## src/rtl/bcd_pkg.sv

```systemverilog
// Shared constants and FSM state type for the digit-serial BCD adder.
package bcd_pkg;

  localparam int unsigned DIGIT_W  = 4;
  localparam logic [3:0]  BCD_MAX  = 4'd9;
  localparam logic [4:0]  BCD_CORR = 5'd6;

  typedef enum logic [1:0] {
    IDLE,
    RUN,
    DONE
  } state_e;

endpackage

```

## src/rtl/bcd_adder.sv

```systemverilog
// Combinational single-digit BCD adder: decimal-corrected sum of two digits plus carry.
module bcd_adder
  import bcd_pkg::*;
(
  input  logic [DIGIT_W-1:0] A,
  input  logic [DIGIT_W-1:0] B,
  input  logic               Cin,
  output logic [DIGIT_W-1:0] Sum,
  output logic               Cout
);

  logic [4:0] t;
  logic [4:0] t_corr;

  always_comb begin
    t      = {1'b0, A} + {1'b0, B} + {4'b0, Cin};
    t_corr = t + BCD_CORR;
    if (t > {1'b0, BCD_MAX}) begin
      Sum  = t_corr[3:0];
      Cout = 1'b1;
    end else begin
      Sum  = t[3:0];
      Cout = 1'b0;
    end
  end

endmodule

```

## src/rtl/bcd_serial_adder.sv

```systemverilog
// Digit-serial multi-digit BCD adder, LSD first, with valid/ready on both sides.
// Optional invalid-digit flag enabled by defining BCD_DIGIT_CHECK_EN.
module bcd_serial_adder
  import bcd_pkg::*;
#(
  parameter int unsigned DIGITS = 4
) (
  input  logic                  clk,
  input  logic                  rst_n,
  input  logic                  in_valid,
  output logic                  in_ready,
  input  logic [4*DIGITS-1:0]   a,
  input  logic [4*DIGITS-1:0]   b,
  input  logic                  cin,
  output logic                  out_valid,
  input  logic                  out_ready,
  output logic [4*DIGITS-1:0]   sum,
  output logic                  cout,
  output logic                  err
);

  localparam int unsigned IdxW = (DIGITS > 1) ? $clog2(DIGITS) : 1;

  state_e                state_q;
  logic [4*DIGITS-1:0]   a_q, b_q, sum_q;
  logic [IdxW-1:0]       idx_q;
  logic                  carry_q, cout_q, err_q;

  logic [DIGIT_W-1:0]    a_dig, b_dig, add_sum;
  logic                  add_cout;
  logic                  bad_digit;

  always_comb begin
    a_dig = a_q[DIGIT_W*idx_q +: DIGIT_W];
    b_dig = b_q[DIGIT_W*idx_q +: DIGIT_W];
  end

  bcd_adder u_bcd_adder (
    .A    (a_dig),
    .B    (b_dig),
    .Cin  (carry_q),
    .Sum  (add_sum),
    .Cout (add_cout)
  );

`ifdef BCD_DIGIT_CHECK_EN
  // Flag evaluated on the raw operands so it is ready at the acceptance edge.
  always_comb begin
    bad_digit = 1'b0;
    for (int i = 0; i < DIGITS; i++) begin
      if (a[DIGIT_W*i +: DIGIT_W] > BCD_MAX || b[DIGIT_W*i +: DIGIT_W] > BCD_MAX) begin
        bad_digit = 1'b1;
      end
    end
  end
`else
  assign bad_digit = 1'b0;
`endif

  always_ff @(posedge clk) begin
    if (!rst_n) begin
      state_q <= IDLE;
      a_q     <= '0;
      b_q     <= '0;
      sum_q   <= '0;
      idx_q   <= '0;
      carry_q <= 1'b0;
      cout_q  <= 1'b0;
      err_q   <= 1'b0;
    end else begin
      unique case (state_q)
        IDLE: begin
          if (in_valid) begin
            a_q     <= a;
            b_q     <= b;
            carry_q <= cin;
            idx_q   <= '0;
            sum_q   <= '0;
            cout_q  <= 1'b0;
            err_q   <= bad_digit;
            state_q <= RUN;
          end
        end
        RUN: begin
          sum_q[DIGIT_W*idx_q +: DIGIT_W] <= add_sum;
          carry_q <= add_cout;
          idx_q   <= idx_q + 1'b1;
          if (idx_q == IdxW'(DIGITS - 1)) begin
            cout_q  <= add_cout;
            state_q <= DONE;
          end
        end
        DONE: begin
          if (out_ready) begin
            err_q   <= 1'b0;
            state_q <= IDLE;
          end
        end
        default: state_q <= IDLE;
      endcase
    end
  end

  assign in_ready  = (state_q == IDLE);
  assign out_valid = (state_q == DONE);
  assign sum       = sum_q;
  assign cout      = cout_q;
  assign err       = err_q;

endmodule
```

## config.mk

```make
export PLATFORM = asap7
export DESIGN_NAME = bcd_serial_adder
export DESIGN_NICKNAME = d
export VERILOG_FILES = /design/src/rtl/bcd_pkg.sv /design/src/rtl/bcd_adder.sv /design/src/rtl/bcd_serial_adder.sv
export SDC_FILE = /design/constraint.sdc
export NUM_CORES = 1
export LEC_CHECK = 0
export BUFFER_PORTS_ARGS = -buffer_cell BUFx4_ASAP7_75t_R
export CAP_MARGIN = 15
export CORE_MARGIN = 2.5
export CORE_UTILIZATION = 30
export CORNER = TC
export DETAILED_ROUTE_END_ITERATION = 8
export RECOVER_POWER = 25
export SLEW_MARGIN = 0
export SYNTH_ARGS = -nofsm -noshare
export SYNTH_HDL_FRONTEND = slang
export SYNTH_SLANG_ARGS = --single-unit
```

## constraint.sdc

```tcl
# times in ps, capacitances in fF
create_clock -name clk -period 750 [get_ports clk]
set_clock_uncertainty 10 [all_clocks]
set_input_delay 150 -clock clk [delete_from_list [all_inputs] [get_ports clk]]
set_output_delay 150 -clock clk [all_outputs]
set_load 1 [all_outputs]
```

==> results of run 1 <==
==> worst max-delay path by stage <==
| stage | start | end | slack, ps | cells after the start |
|---|---|---|---|---|
| 2_1_floorplan | idx_q[0] | sum[10] | 166 | 18 |
| 3_3_place_gp | idx_q[0] | sum[14] | 161 | 10 |
| 3_5_place_dp | idx_q[0] | sum[14] | 152 | 10 |
| 4_1_cts | idx_q[0] | sum[14] | 147 | 10 |
| 5_1_grt | idx_q[0] | sum[6] | 104 | 11 |
| 6_report | idx_q[0] | sum[14] | 132 | 11 |
==> cell usage in the layout (no fill, tap or decap), drive strengths merged, types with 2 or more instances in the layout <==
cell type / n
NOR2: 12
OR4: 2
AND2: 19
OAI21: 2
AO221: 2
DFFHQN: 54
OA21: 7
OR2: 16
OR3: 7
BUF: 64
INV: 48
OA211: 47
NOR3: 2
FA: 3
AND3: 16
AND4: 5
NAND2: 34
AO21: 17
AO32: 8
==> per-stage QoR <==
stage,area (um^2),hold slack [ps],setup slack [ps],util (%),cells
floorplan,40.33,59.16,165.7,-,328
global placement,46.96,57.02,161.3,35.84,448
detailed placement,46.96,57.28,152.0,35.84,448
CTS,48.22,56.58,146.8,36.79,456
global route,48.16,57.80,104.4,36.75,456
finish,48.16,56.18,131.9,36.75,456
==> registers in the layout (all words and copies together) (netlist names) <==
signal   cells
idx_q        2
carry_q      1
a_q         16
b_q         16
cout         1
state_q      2
sum         16
==> logic make-up (layout without fill, tap and decap cells) <==
| kind of cell | Yosys count | in the layout |
|---|---|---|
| compound gates | 86 | 86 |
| xor+xnor | 2 | 2 |
| fa+ha+maj | 4 | 4 |
| buf+inv | 68 | 112 |
| flops | 54 | 54 |
| other cells | 1 | 1 |
| simple gates | 113 | 113 |
==> power by group through the flow <==
stage / clock [mW] / combinational [mW] / sequential (mW)
2_1_floorplan: 0 / 0.0515 / 0.0985
3_3_place_gp: 0 / 0.0603 / 0.101
3_5_place_dp: 0 / 0.0608 / 0.101
4_1_cts: 0.0617 / 0.0609 / 0.0969
5_1_grt: 0.0635 / 0.0641 / 0.0972
6_report: 0.0604 / 0.0605 / 0.0968
==> final cells by class <==
cell class,count,area (um^2)
tie,1,0.04374
multi-input combinational,205,20.85
inverter,47,2.056
tap,84,2.449
timing repair buffer,57,5.759
clock buffer,7,1.152
sequential,54,15.75
fill,678,82.89
clock inverter,1,0.1021
==> per-layer routing <==
layer	vias to the layer above	GRT usage, %	part of all wire [%]
M2	1485	8.402	42
M6	0	0	0
M1	1188	-	-
M3	121	6.447	42
M4	39	2.346	10
M7	-	0	0
M5	2	1.765	5.7
==> worst register-to-register path: cells and delay by family (launching register included) <==
family / cells / stage delay [ps]
buf+inv: 2 / 71
compound gates: 5 / 182
simple gates: 2 / 28
fa+ha+maj: 2 / 197
flops: 1 / 128
==> impl_results.md, run 1 <==
- Num rows: 42
- Gr ovfl total: 0
- Postcts setup bufs: 0
- Worst-skew pair later-pin latency: 61 ps
- R2R setup slack: 132 ps
- Most frequent cell after synthesis: DFFHQNx1
- Sw power: 0.06395 mW
- Final net count: 411
- WL M2: 371 um
- Post-synth top cells: DFFHQNx1, OA211x2, INVx1, NAND2x1, BUFx2
- Unique masters post-synth: 30
- Hold-fix buffers at CTS: 0
- RePlAce Congestion: 0.5511
- Crit-path leading delay family: adder cells
- Worst setup EP type: flip-flop
- Largest area contributor in the netlist: DFFHQNx1
- Synth async-reset ratio: 0%
- Tightest Pin Transition: 230.1 ps
- Rel. slew slack: 28.08%
- Worst-case hold path end point: sum[5]
- Total power: 0.2176 mW
- Critical Path Slowest Stage Cell: FAx1
- H-tree Lvls: 2
- Antenna Cells: 0
- Compound-cell area share of the yosys netlist: 23.75%
- First-pass GRT wire length: 1.375 mm
- Drt wl/cell: 1.934 um
- Routed Antenna Nets: 0
- Syn Area/Cell: 0.1230 um^2
- Post-synthesis simple-gate area fraction: 25.27%
- Cell Pwr Density: 4519 nW/um^2
- Worst Path Max Fanout: 22
- DR iter-0 viols: 97
- Tmin final: 618.1 ps
- CP Buf/Inv Count: 2
- CTS buffer count: 5
- Leak: 43.65 nW
- Clock transition at the registers of the reported paths: 31 ps
- Worst EP arrival: 666 ps
- TritonCTS clock tree: built
- RSZ-0062 raised after global routing: false
- Post-Syn Area: 40.33 um^2
- Ratio of cells with drive above 1 in the final layout: 42.20%
- Area Overhead vs Synth: 19.42%
- WS Path Type: reg2reg
- Worst path max stage delay: 173 ps
- Drt drc: 0
- Synth top area share: 39.05%
- Max Fclk: 1.618 GHz
- Post-synthesis sequential area ratio: 39.05%
- Die width: 16.59 um
- Int Power: 0.1536 mW
- Fin Setup TNS: 0 ps
- Switching portion of total power: 29.39%
- WL M4: 92 um
- Starting density of the core: 30.77%
- Finish-stage setup viols: 0
- Die area: 275.4 um^2
- Largest cells by area after synthesis: DFFHQNx1, OA211x2, NAND2x1
- Core region area: 131.0 um^2
- Peak VDD IR: 1228 uV
- R2r endpoint: sum[14]
- Yosys synthesis warning count: 1
- Clock Root Buffer: BUFx4
- Fin. Hold Viols: 0
- IO Count: 57
- MaxCap Viol Count: 0
- Worst R2R Path Depth: 11
- Syn Inst Count: 328
- Max-slew violations: 0
- Dpl hpwl: 693.3 um
- R2R Path Start: idx_q[0]
- Post-route clock period utilization: 82.42%
- Combinational Power Share: 27.8%
- Adder-cell area share of the yosys netlist: 1.844%
- Via count: 2835
- Gates resized, CTS repair: 0
- Post-Route WL: 882 um
- Sequential power share: 44.5%
- M3 Wirelength: 368 um
- Synth Flop Type: DFFHQNx1
- Xor-xnor portion of the synthesized cell area: 0.8315%
- Gr usage total: 3.841%
- Vias in the first global route: 2705
- Largest family of logic cells by synthesized area: simple AND/OR/NAND/NOR gates
- DRT Pass-1 Iters: 4
- Status: completed
- CP cell instances: INVx1, AO21x1, OA21x2, FAx1, INVx1, FAx1, AO21x1, NAND2x1, NOR2x1, AO221x1, AO32x1
- Worst setup SP type: flip-flop
- Min-Delay Startpoint: sum[5]
- Bufs on Longest Clock Path: 2
- Hold depth: 2
- Port buffer count: 55
- Hold Path Class: reg2reg
- CP required: 798 ps
- Yosys reg bits: 54
- Vias per inst: 6.217
- Largest net degree at the start of global routing: 52
- DIE HEIGHT: 16.59 um
- CTS sink count: 54
- Syn nets: 368
- Power share of the clock group: 27.7%
Power figures use the tool's default switching activity.
==> run 2, diff against run 1 <==
- clock period: 750 -> 508 ps (I/O delays scaled with it)
==> impl_results.md, run 2 (synthesized netlist as in run 1, its figures left out) <==
- Core region area: 131.0 um^2 (unchanged)
- Hold Path Class: reg2reg
- CTS buffer count: 5 (unchanged)
- Worst Path Max Fanout: 13 (-41%)
- WP depth: 17 (+6)
- RSZ-0062 raised after global routing: true
- Commonest non-fill, non-tap cell in the layout: BUFx4
- Vias per inst: 6.266 (+0.78%)
- CP cell instances: BUFx6f, NAND2x1, OA211x2, INVx1, OA21x2, FAx1, INVx1, AO21x1, OAI21x1, MAJx2, FAx1, BUFx3, AO21x1, NAND2x1, NOR2x1, AO221x1, AO32x1
- Placed Area: 47.63 um^2 (+1.4%)
- Worst-skew pair later-pin latency: 61 ps (about the same)
- Tightest Pin Transition: 165.9 ps (-64.24 ps)
- Worst EP arrival: 539 ps (-127 ps)
- Peak VDD IR: 1743 uV (+42%)
- Worst setup EP type: flip-flop
- H-tree Lvls: 2 (unchanged)
- First-pass GRT wire length: 1.383 mm (+0.58%)
- Post-Route WL: 884 um (+0.23%)
- Die area: 275.4 um^2 (unchanged)
- Starting density of the core: 30.77% (unchanged)
- Final net count: 422 (+2.7%)
- Clock transition at the registers of the reported paths: 30 ps (about the same)
- WS Path Type: reg2reg
- Post-route clock period utilization: 96.71% (+14 points)
- Worst setup SP type: flip-flop
- Int Power: 0.2085 mW (+36%)
- Commonest non-fill, non-tap cells in the layout: BUFx4, DFFHQNx1, OA211x2
- Finish-stage setup viols: 0 (unchanged)
- Bufs on Longest Clock Path: 2 (unchanged)
- Leak: 44.62 nW (+2.2%)
- Total power: 0.3033 mW (+39%)
- Design Area, Final: 48.76 um^2 (+1.2%)
- MaxCap Viol Count: 0 (unchanged)
- Hold depth: 2 (unchanged)
- Crit-path leading delay family: compound AO/OA/AOI/OAI gates
- Combinational Power Share: 32.4% (+4.6 points)
- CP Buf/Inv Count: 4 (+2)
- Num rows: 42 (unchanged)
- Largest net degree at the start of global routing: 52 (unchanged)
- Area Overhead vs Synth: 20.90%
- IO Count: 57 (unchanged)
- Routed Antenna Nets: 0 (unchanged)
- RePlAce Congestion: 0.5116 (-7.2%)
- Worst R2R Path Depth: 17 (+6)
- Worst path max stage delay: 61 ps (-112 ps)
- Dpl hpwl: 686.1 um (-1.0%)
- Sw power: 0.09477 mW (+48%)
- Status: completed
- DIE HEIGHT: 16.59 um (unchanged)
- Drt wl/cell: 1.893 um (-2.1%)
- Tmin final: 491.3 ps (-126.8 ps)
- Fin. Hold Viols: 0 (unchanged)
- Ratio of cells with drive above 1 in the final layout: 44.39% (+2.2 points)
- Gr ovfl total: 0 (unchanged)
- Hold-fix buffers at CTS: 0 (unchanged)
- Cell Pwr Density: 6220 nW/um^2 (+38%)
- Max-slew violations: 0 (unchanged)
- DRT Pass-1 Iters: 4 (unchanged)
- Switching portion of total power: 31.25% (+1.9 points)
- DR iter-0 viols: 118 (+22%)
- Power share of the clock group: 21.1% (-6.6 points)
- Via count: 2926 (+3.2%)
- Drt drc: 0 (unchanged)
- Rel. slew slack: 48.15% (+20 points)
- Critical Path Slowest Stage Cell: FAx1
- CTS sink count: 54 (unchanged)
- Gr usage total: 3.873% (+0.032 points)
- Clock Root Buffer: BUFx4
- Antenna Cells: 0 (unchanged)
- TritonCTS clock tree: built
- Vias in the first global route: 2695 (-0.37%)
- Sequential power share: 46.5% (+2.0 points)
- CP required: 555 ps (-242 ps)
- Port buffer count: 55 (unchanged)
- Die width: 16.59 um (unchanged)
- Max Fclk: 2.035 GHz (+26%)
## run 2: per-stage QoR
stage / hold slack [ps] / setup WS (ps) / util, % / TNS (ps) / std cells
3_3_place_gp: 57.50 / 3.586 / 36.35 / 0 / 455
4_1_cts: 56.98 / 15.28 / 37.07 / 0 / 465
5_1_grt: 59.30 / -2.697 / 37.21 / -8.570 / 467
2_1_floorplan: 59.16 / -26.47 / - / -131.4 / 328
6_report: 56.51 / 16.69 / 37.21 / 0 / 467
3_5_place_dp: 57.42 / -12.41 / 36.35 / -49.03 / 455
## run 2: cell type report
class                   instances  area [um^2]
fillers                       687        82.29
multi-input cells             205        20.85
flip-flops and latches         54        15.75
repair buffers                 68        6.809
well taps                      84        2.449
inverters                      47        2.085
clock buffers                   6       0.6269
clock inverters                 2       0.1458
tie cells                       1      0.04374
## run 2: power by group through the flow
| stage | sequential (mW) | combinational (mW) | clock, mW |
|---|---|---|---|
| final | 0.141 | 0.0981 | 0.0640 |
| after floorplan | 0.145 | 0.0786 | 0 |
| after global routing | 0.142 | 0.104 | 0.0684 |
| after global placement | 0.147 | 0.0941 | 0 |
| after CTS | 0.141 | 0.0980 | 0.0650 |
| after detailed placement | 0.147 | 0.0952 | 0 |
## run 2: repair_timing
| action | CTS | global route |
|---|---|---|
| setup endpoints to repair | 4 | 4 |
| gates resized for setup | 0 | 0 |
| pin swaps | 1 | 1 |
| setup buffers | 2 | 2 |
## run 2: routing by layer
layer,GRT usage [%],wire [um]
M2,8.748,372
M3,6.340,363
M4,2.585,105
M5,1.446,42
M6,0,0
M7,0,0
## run 2: final timing paths
check | startpoint | end | slack (ps)
min reg2reg | sum[1] | sum[1] | 57
max reg2reg | idx_q[0] | sum[10] | 17
max | idx_q[0] | sum[10] | 17
min | sum[1] | sum[1] | 57
## run 2: worst reg2reg max path, stage delays in order (launching register included)
cell	delay [ps]
DFFHQNx1	58
BUFx6f	26
NAND2x1	10
OA211x2	35
INVx1	10
OA21x2	25
FAx1	19
INVx1	20
AO21x1	22
OAI21x1	12
MAJx2	31
FAx1	62
BUFx3	25
AO21x1	24
NAND2x1	14
NOR2x1	12
AO221x1	40
AO32x1	35
==> run 3, diff against run 2 <==
- REMOVE_ABC_BUFFERS: default -> 1
==> impl_results.md, run 3 (synthesized netlist as in run 1, its figures left out) <==
- DRT Pass-1 Iters: 4 (unchanged)
- Vias per inst: 6.320 (+0.86%)
- CTS buffer count: 5 (unchanged)
- Count of filler cells inserted in the layout: 665 (-3.2%)
- WS Path Type: reg2reg
- R2r endpoint: sum[1]
- Worst-skew pair later-pin latency: 60 ps (about the same)
- Status: completed
- Via count: 2926 (unchanged)
- Starting density of the core: 30.77% (unchanged)
- Post-Route WL: 900 um (+1.8%)
- Total power: 0.2969 mW (-2.1%)
- Area Overhead vs Synth: 20.10%
- Max-slew violations: 0 (unchanged)
- M3 Wirelength: 391 um (+7.7%)
- IO Count: 57 (unchanged)
- Die width: 16.59 um (unchanged)
- Sequential Area: 15.76 um^2 (about the same)
- Ratio of cells with drive above 1 in the final layout: 44.06% (-0.32 points)
- Antenna Cells: 0 (unchanged)
- TritonCTS clock tree: built
- First-pass GRT wire length: 1.390 mm (+0.51%)
- Worst Path Max Fanout: 7 (-6)
- CP Buf/Inv Count: 3 (-1)
- Multi-input gate area: 20.85 um^2 (unchanged)
- RePlAce Congestion: 0.5317 (+3.9%)
- Clock transition at the registers of the reported paths: 32 ps (+2 ps)
- CP cell instances: BUFx3, AND2x2, AO21x1, OA21x2, FAx1, INVx1, FAx1, INVx1, AND3x1, OR4x1, XOR2x2, AO221x1, AO32x1
- Worst Setup SP: idx_q[0]
- Leak: 44.27 nW (-0.78%)
- RSZ-0062 raised after global routing: false
- MaxCap Viol Count: 0 (unchanged)
- DIE HEIGHT: 16.59 um (unchanged)
- R2R setup slack: 17 ps (about the same)
- Place WS: 4.322 ps (+16.73 ps)
- Hold Path Class: reg2reg
- Core Util, Final: 36.96% (-0.24 points)
- Gr ovfl total: 0 (unchanged)
- Worst setup SP type: flip-flop
- Tmin final: 490.8 ps (-0.5189 ps)
- Tightest Pin Transition: 128.3 ps (-37.60 ps)
- Worst path max stage delay: 67 ps (+5 ps)
- CP endpoint: sum[1]
- Core region area: 131.0 um^2 (unchanged)
- Fin Setup TNS: 0 ps (unchanged)
- WP depth: 13 (-4)
- Worst EP arrival: 527 ps (-11 ps)
- Finish-stage setup viols: 0 (unchanged)
- Peak VDD IR: 1373 uV (-21%)
- Min-Delay Startpoint: sum[5]
- Die area: 275.4 um^2 (unchanged)
- Worst R2R Path Depth: 13 (-4)
- Gr usage total: 3.872% (about the same)
- R2R Path Start: idx_q[0]
- Crit-path leading delay family: compound AO/OA/AOI/OAI gates
- CTS sink count: 54 (unchanged)
- CP required: 544 ps (-11 ps)
- Clock Root Buffer: BUFx4
- Critical Path Slowest Stage Cell: DFFHQNx2
- Drt wl/cell: 1.944 um (+2.7%)
- Vias in the first global route: 2727 (+1.2%)
- Rel. slew slack: 59.90% (+12 points)
- H-tree Lvls: 2 (unchanged)
- Final net count: 419 (-0.71%)
- Largest net degree at the start of global routing: 52 (unchanged)
- Drt drc: 0 (unchanged)
- WL M4: 94 um (-10%)
- Final worst setup slack: 17.21 ps (+0.5189 ps)
- Fin. Hold Viols: 0 (unchanged)
- Bufs on Longest Clock Path: 2 (unchanged)
- DR iter-0 viols: 61 (-48%)
- Max Fclk: 2.038 GHz (+0.11%)
- WL M2: 355 um (-4.6%)
- Worst setup EP type: flip-flop
- Port buffer count: 55 (unchanged)
- Commonest non-fill, non-tap cell in the layout: BUFx4
- Dpl hpwl: 691.6 um (+0.80%)
- Routed Antenna Nets: 0 (unchanged)
- Num rows: 42 (unchanged)
- Cell Pwr Density: 6129 nW/um^2 (-1.5%)
- Post-route clock period utilization: 96.61% (-0.10 points)
- Commonest non-fill, non-tap cells in the layout: BUFx4, DFFHQNx1, OA211x2
run 3: cell count changes in the layout (fill, tap and decap cells not counted), sizes merged:
cell / change
BUF: -2
INV: -2
run 3: per-layer routing:
layer  GRT usage (%)  share of wire [%]  vias up
M1                 -                  -     1203
M2             8.295                 39     1556
M3             6.619                 43      120
M4             2.248                 10       45
M5             1.938                6.4        2
M6                 0                  0        0
M7                 0                  0        -
run 3: layout make-up:
type	instances	area share, %
tie	1	0.09031
multi-input combinational	205	43.05
inverter	47	4.305
sequential	54	32.54
clock buffer	7	1.355
timing repair buffer	65	13.61
tap	84	5.057
run 3: worst register-to-register path: stages, from the launching register on:
cell and delay (ps):
DFFHQNx2 67, BUFx3 29, AND2x2 22, AO21x1 21, OA21x2 27, FAx1 23
INVx1 21, FAx1 40, INVx1 25, AND3x1 22, OR4x1 55, XOR2x2 52
AO221x1 36, AO32x1 30
run 3: worst min path at each step:
stage,to,slack (ps),cells past startpoint
detailed placement,sum[5],57,2
CTS,sum[5],57,2
floorplan,sum[10],59,2
global placement,sum[10],57,2
global route,sum[6],60,2
finish,sum[5],56,2
run 3: metrics by stage:
stage | cells | hold slack (ps) | cell area, um^2
6_report | 463 | 56.44 | 48.43
5_1_grt | 463 | 60.09 | 48.43
4_1_cts | 459 | 56.87 | 48.10
3_5_place_dp | 452 | 57.19 | 47.43
3_3_place_gp | 452 | 56.89 | 47.43
2_1_floorplan | 307 | 59.16 | 38.72
run 3: where the power goes:
group	switching [mW]	leakage, nW	internal, mW
logic	0.0493	31.4	0.0473
registers	0.00518	12.1	0.136
clock network	0.0371	0.733	0.0219
run 3: timing repair:
item                                    4_1_cts  5_1_grt
pin swaps                                     0        2
gates cloned                                  0        0
hold buffers                                  0        0
endpoints found under the setup margin        4        5
gates resized for setup                       1        0
setup buffers                                 0        4
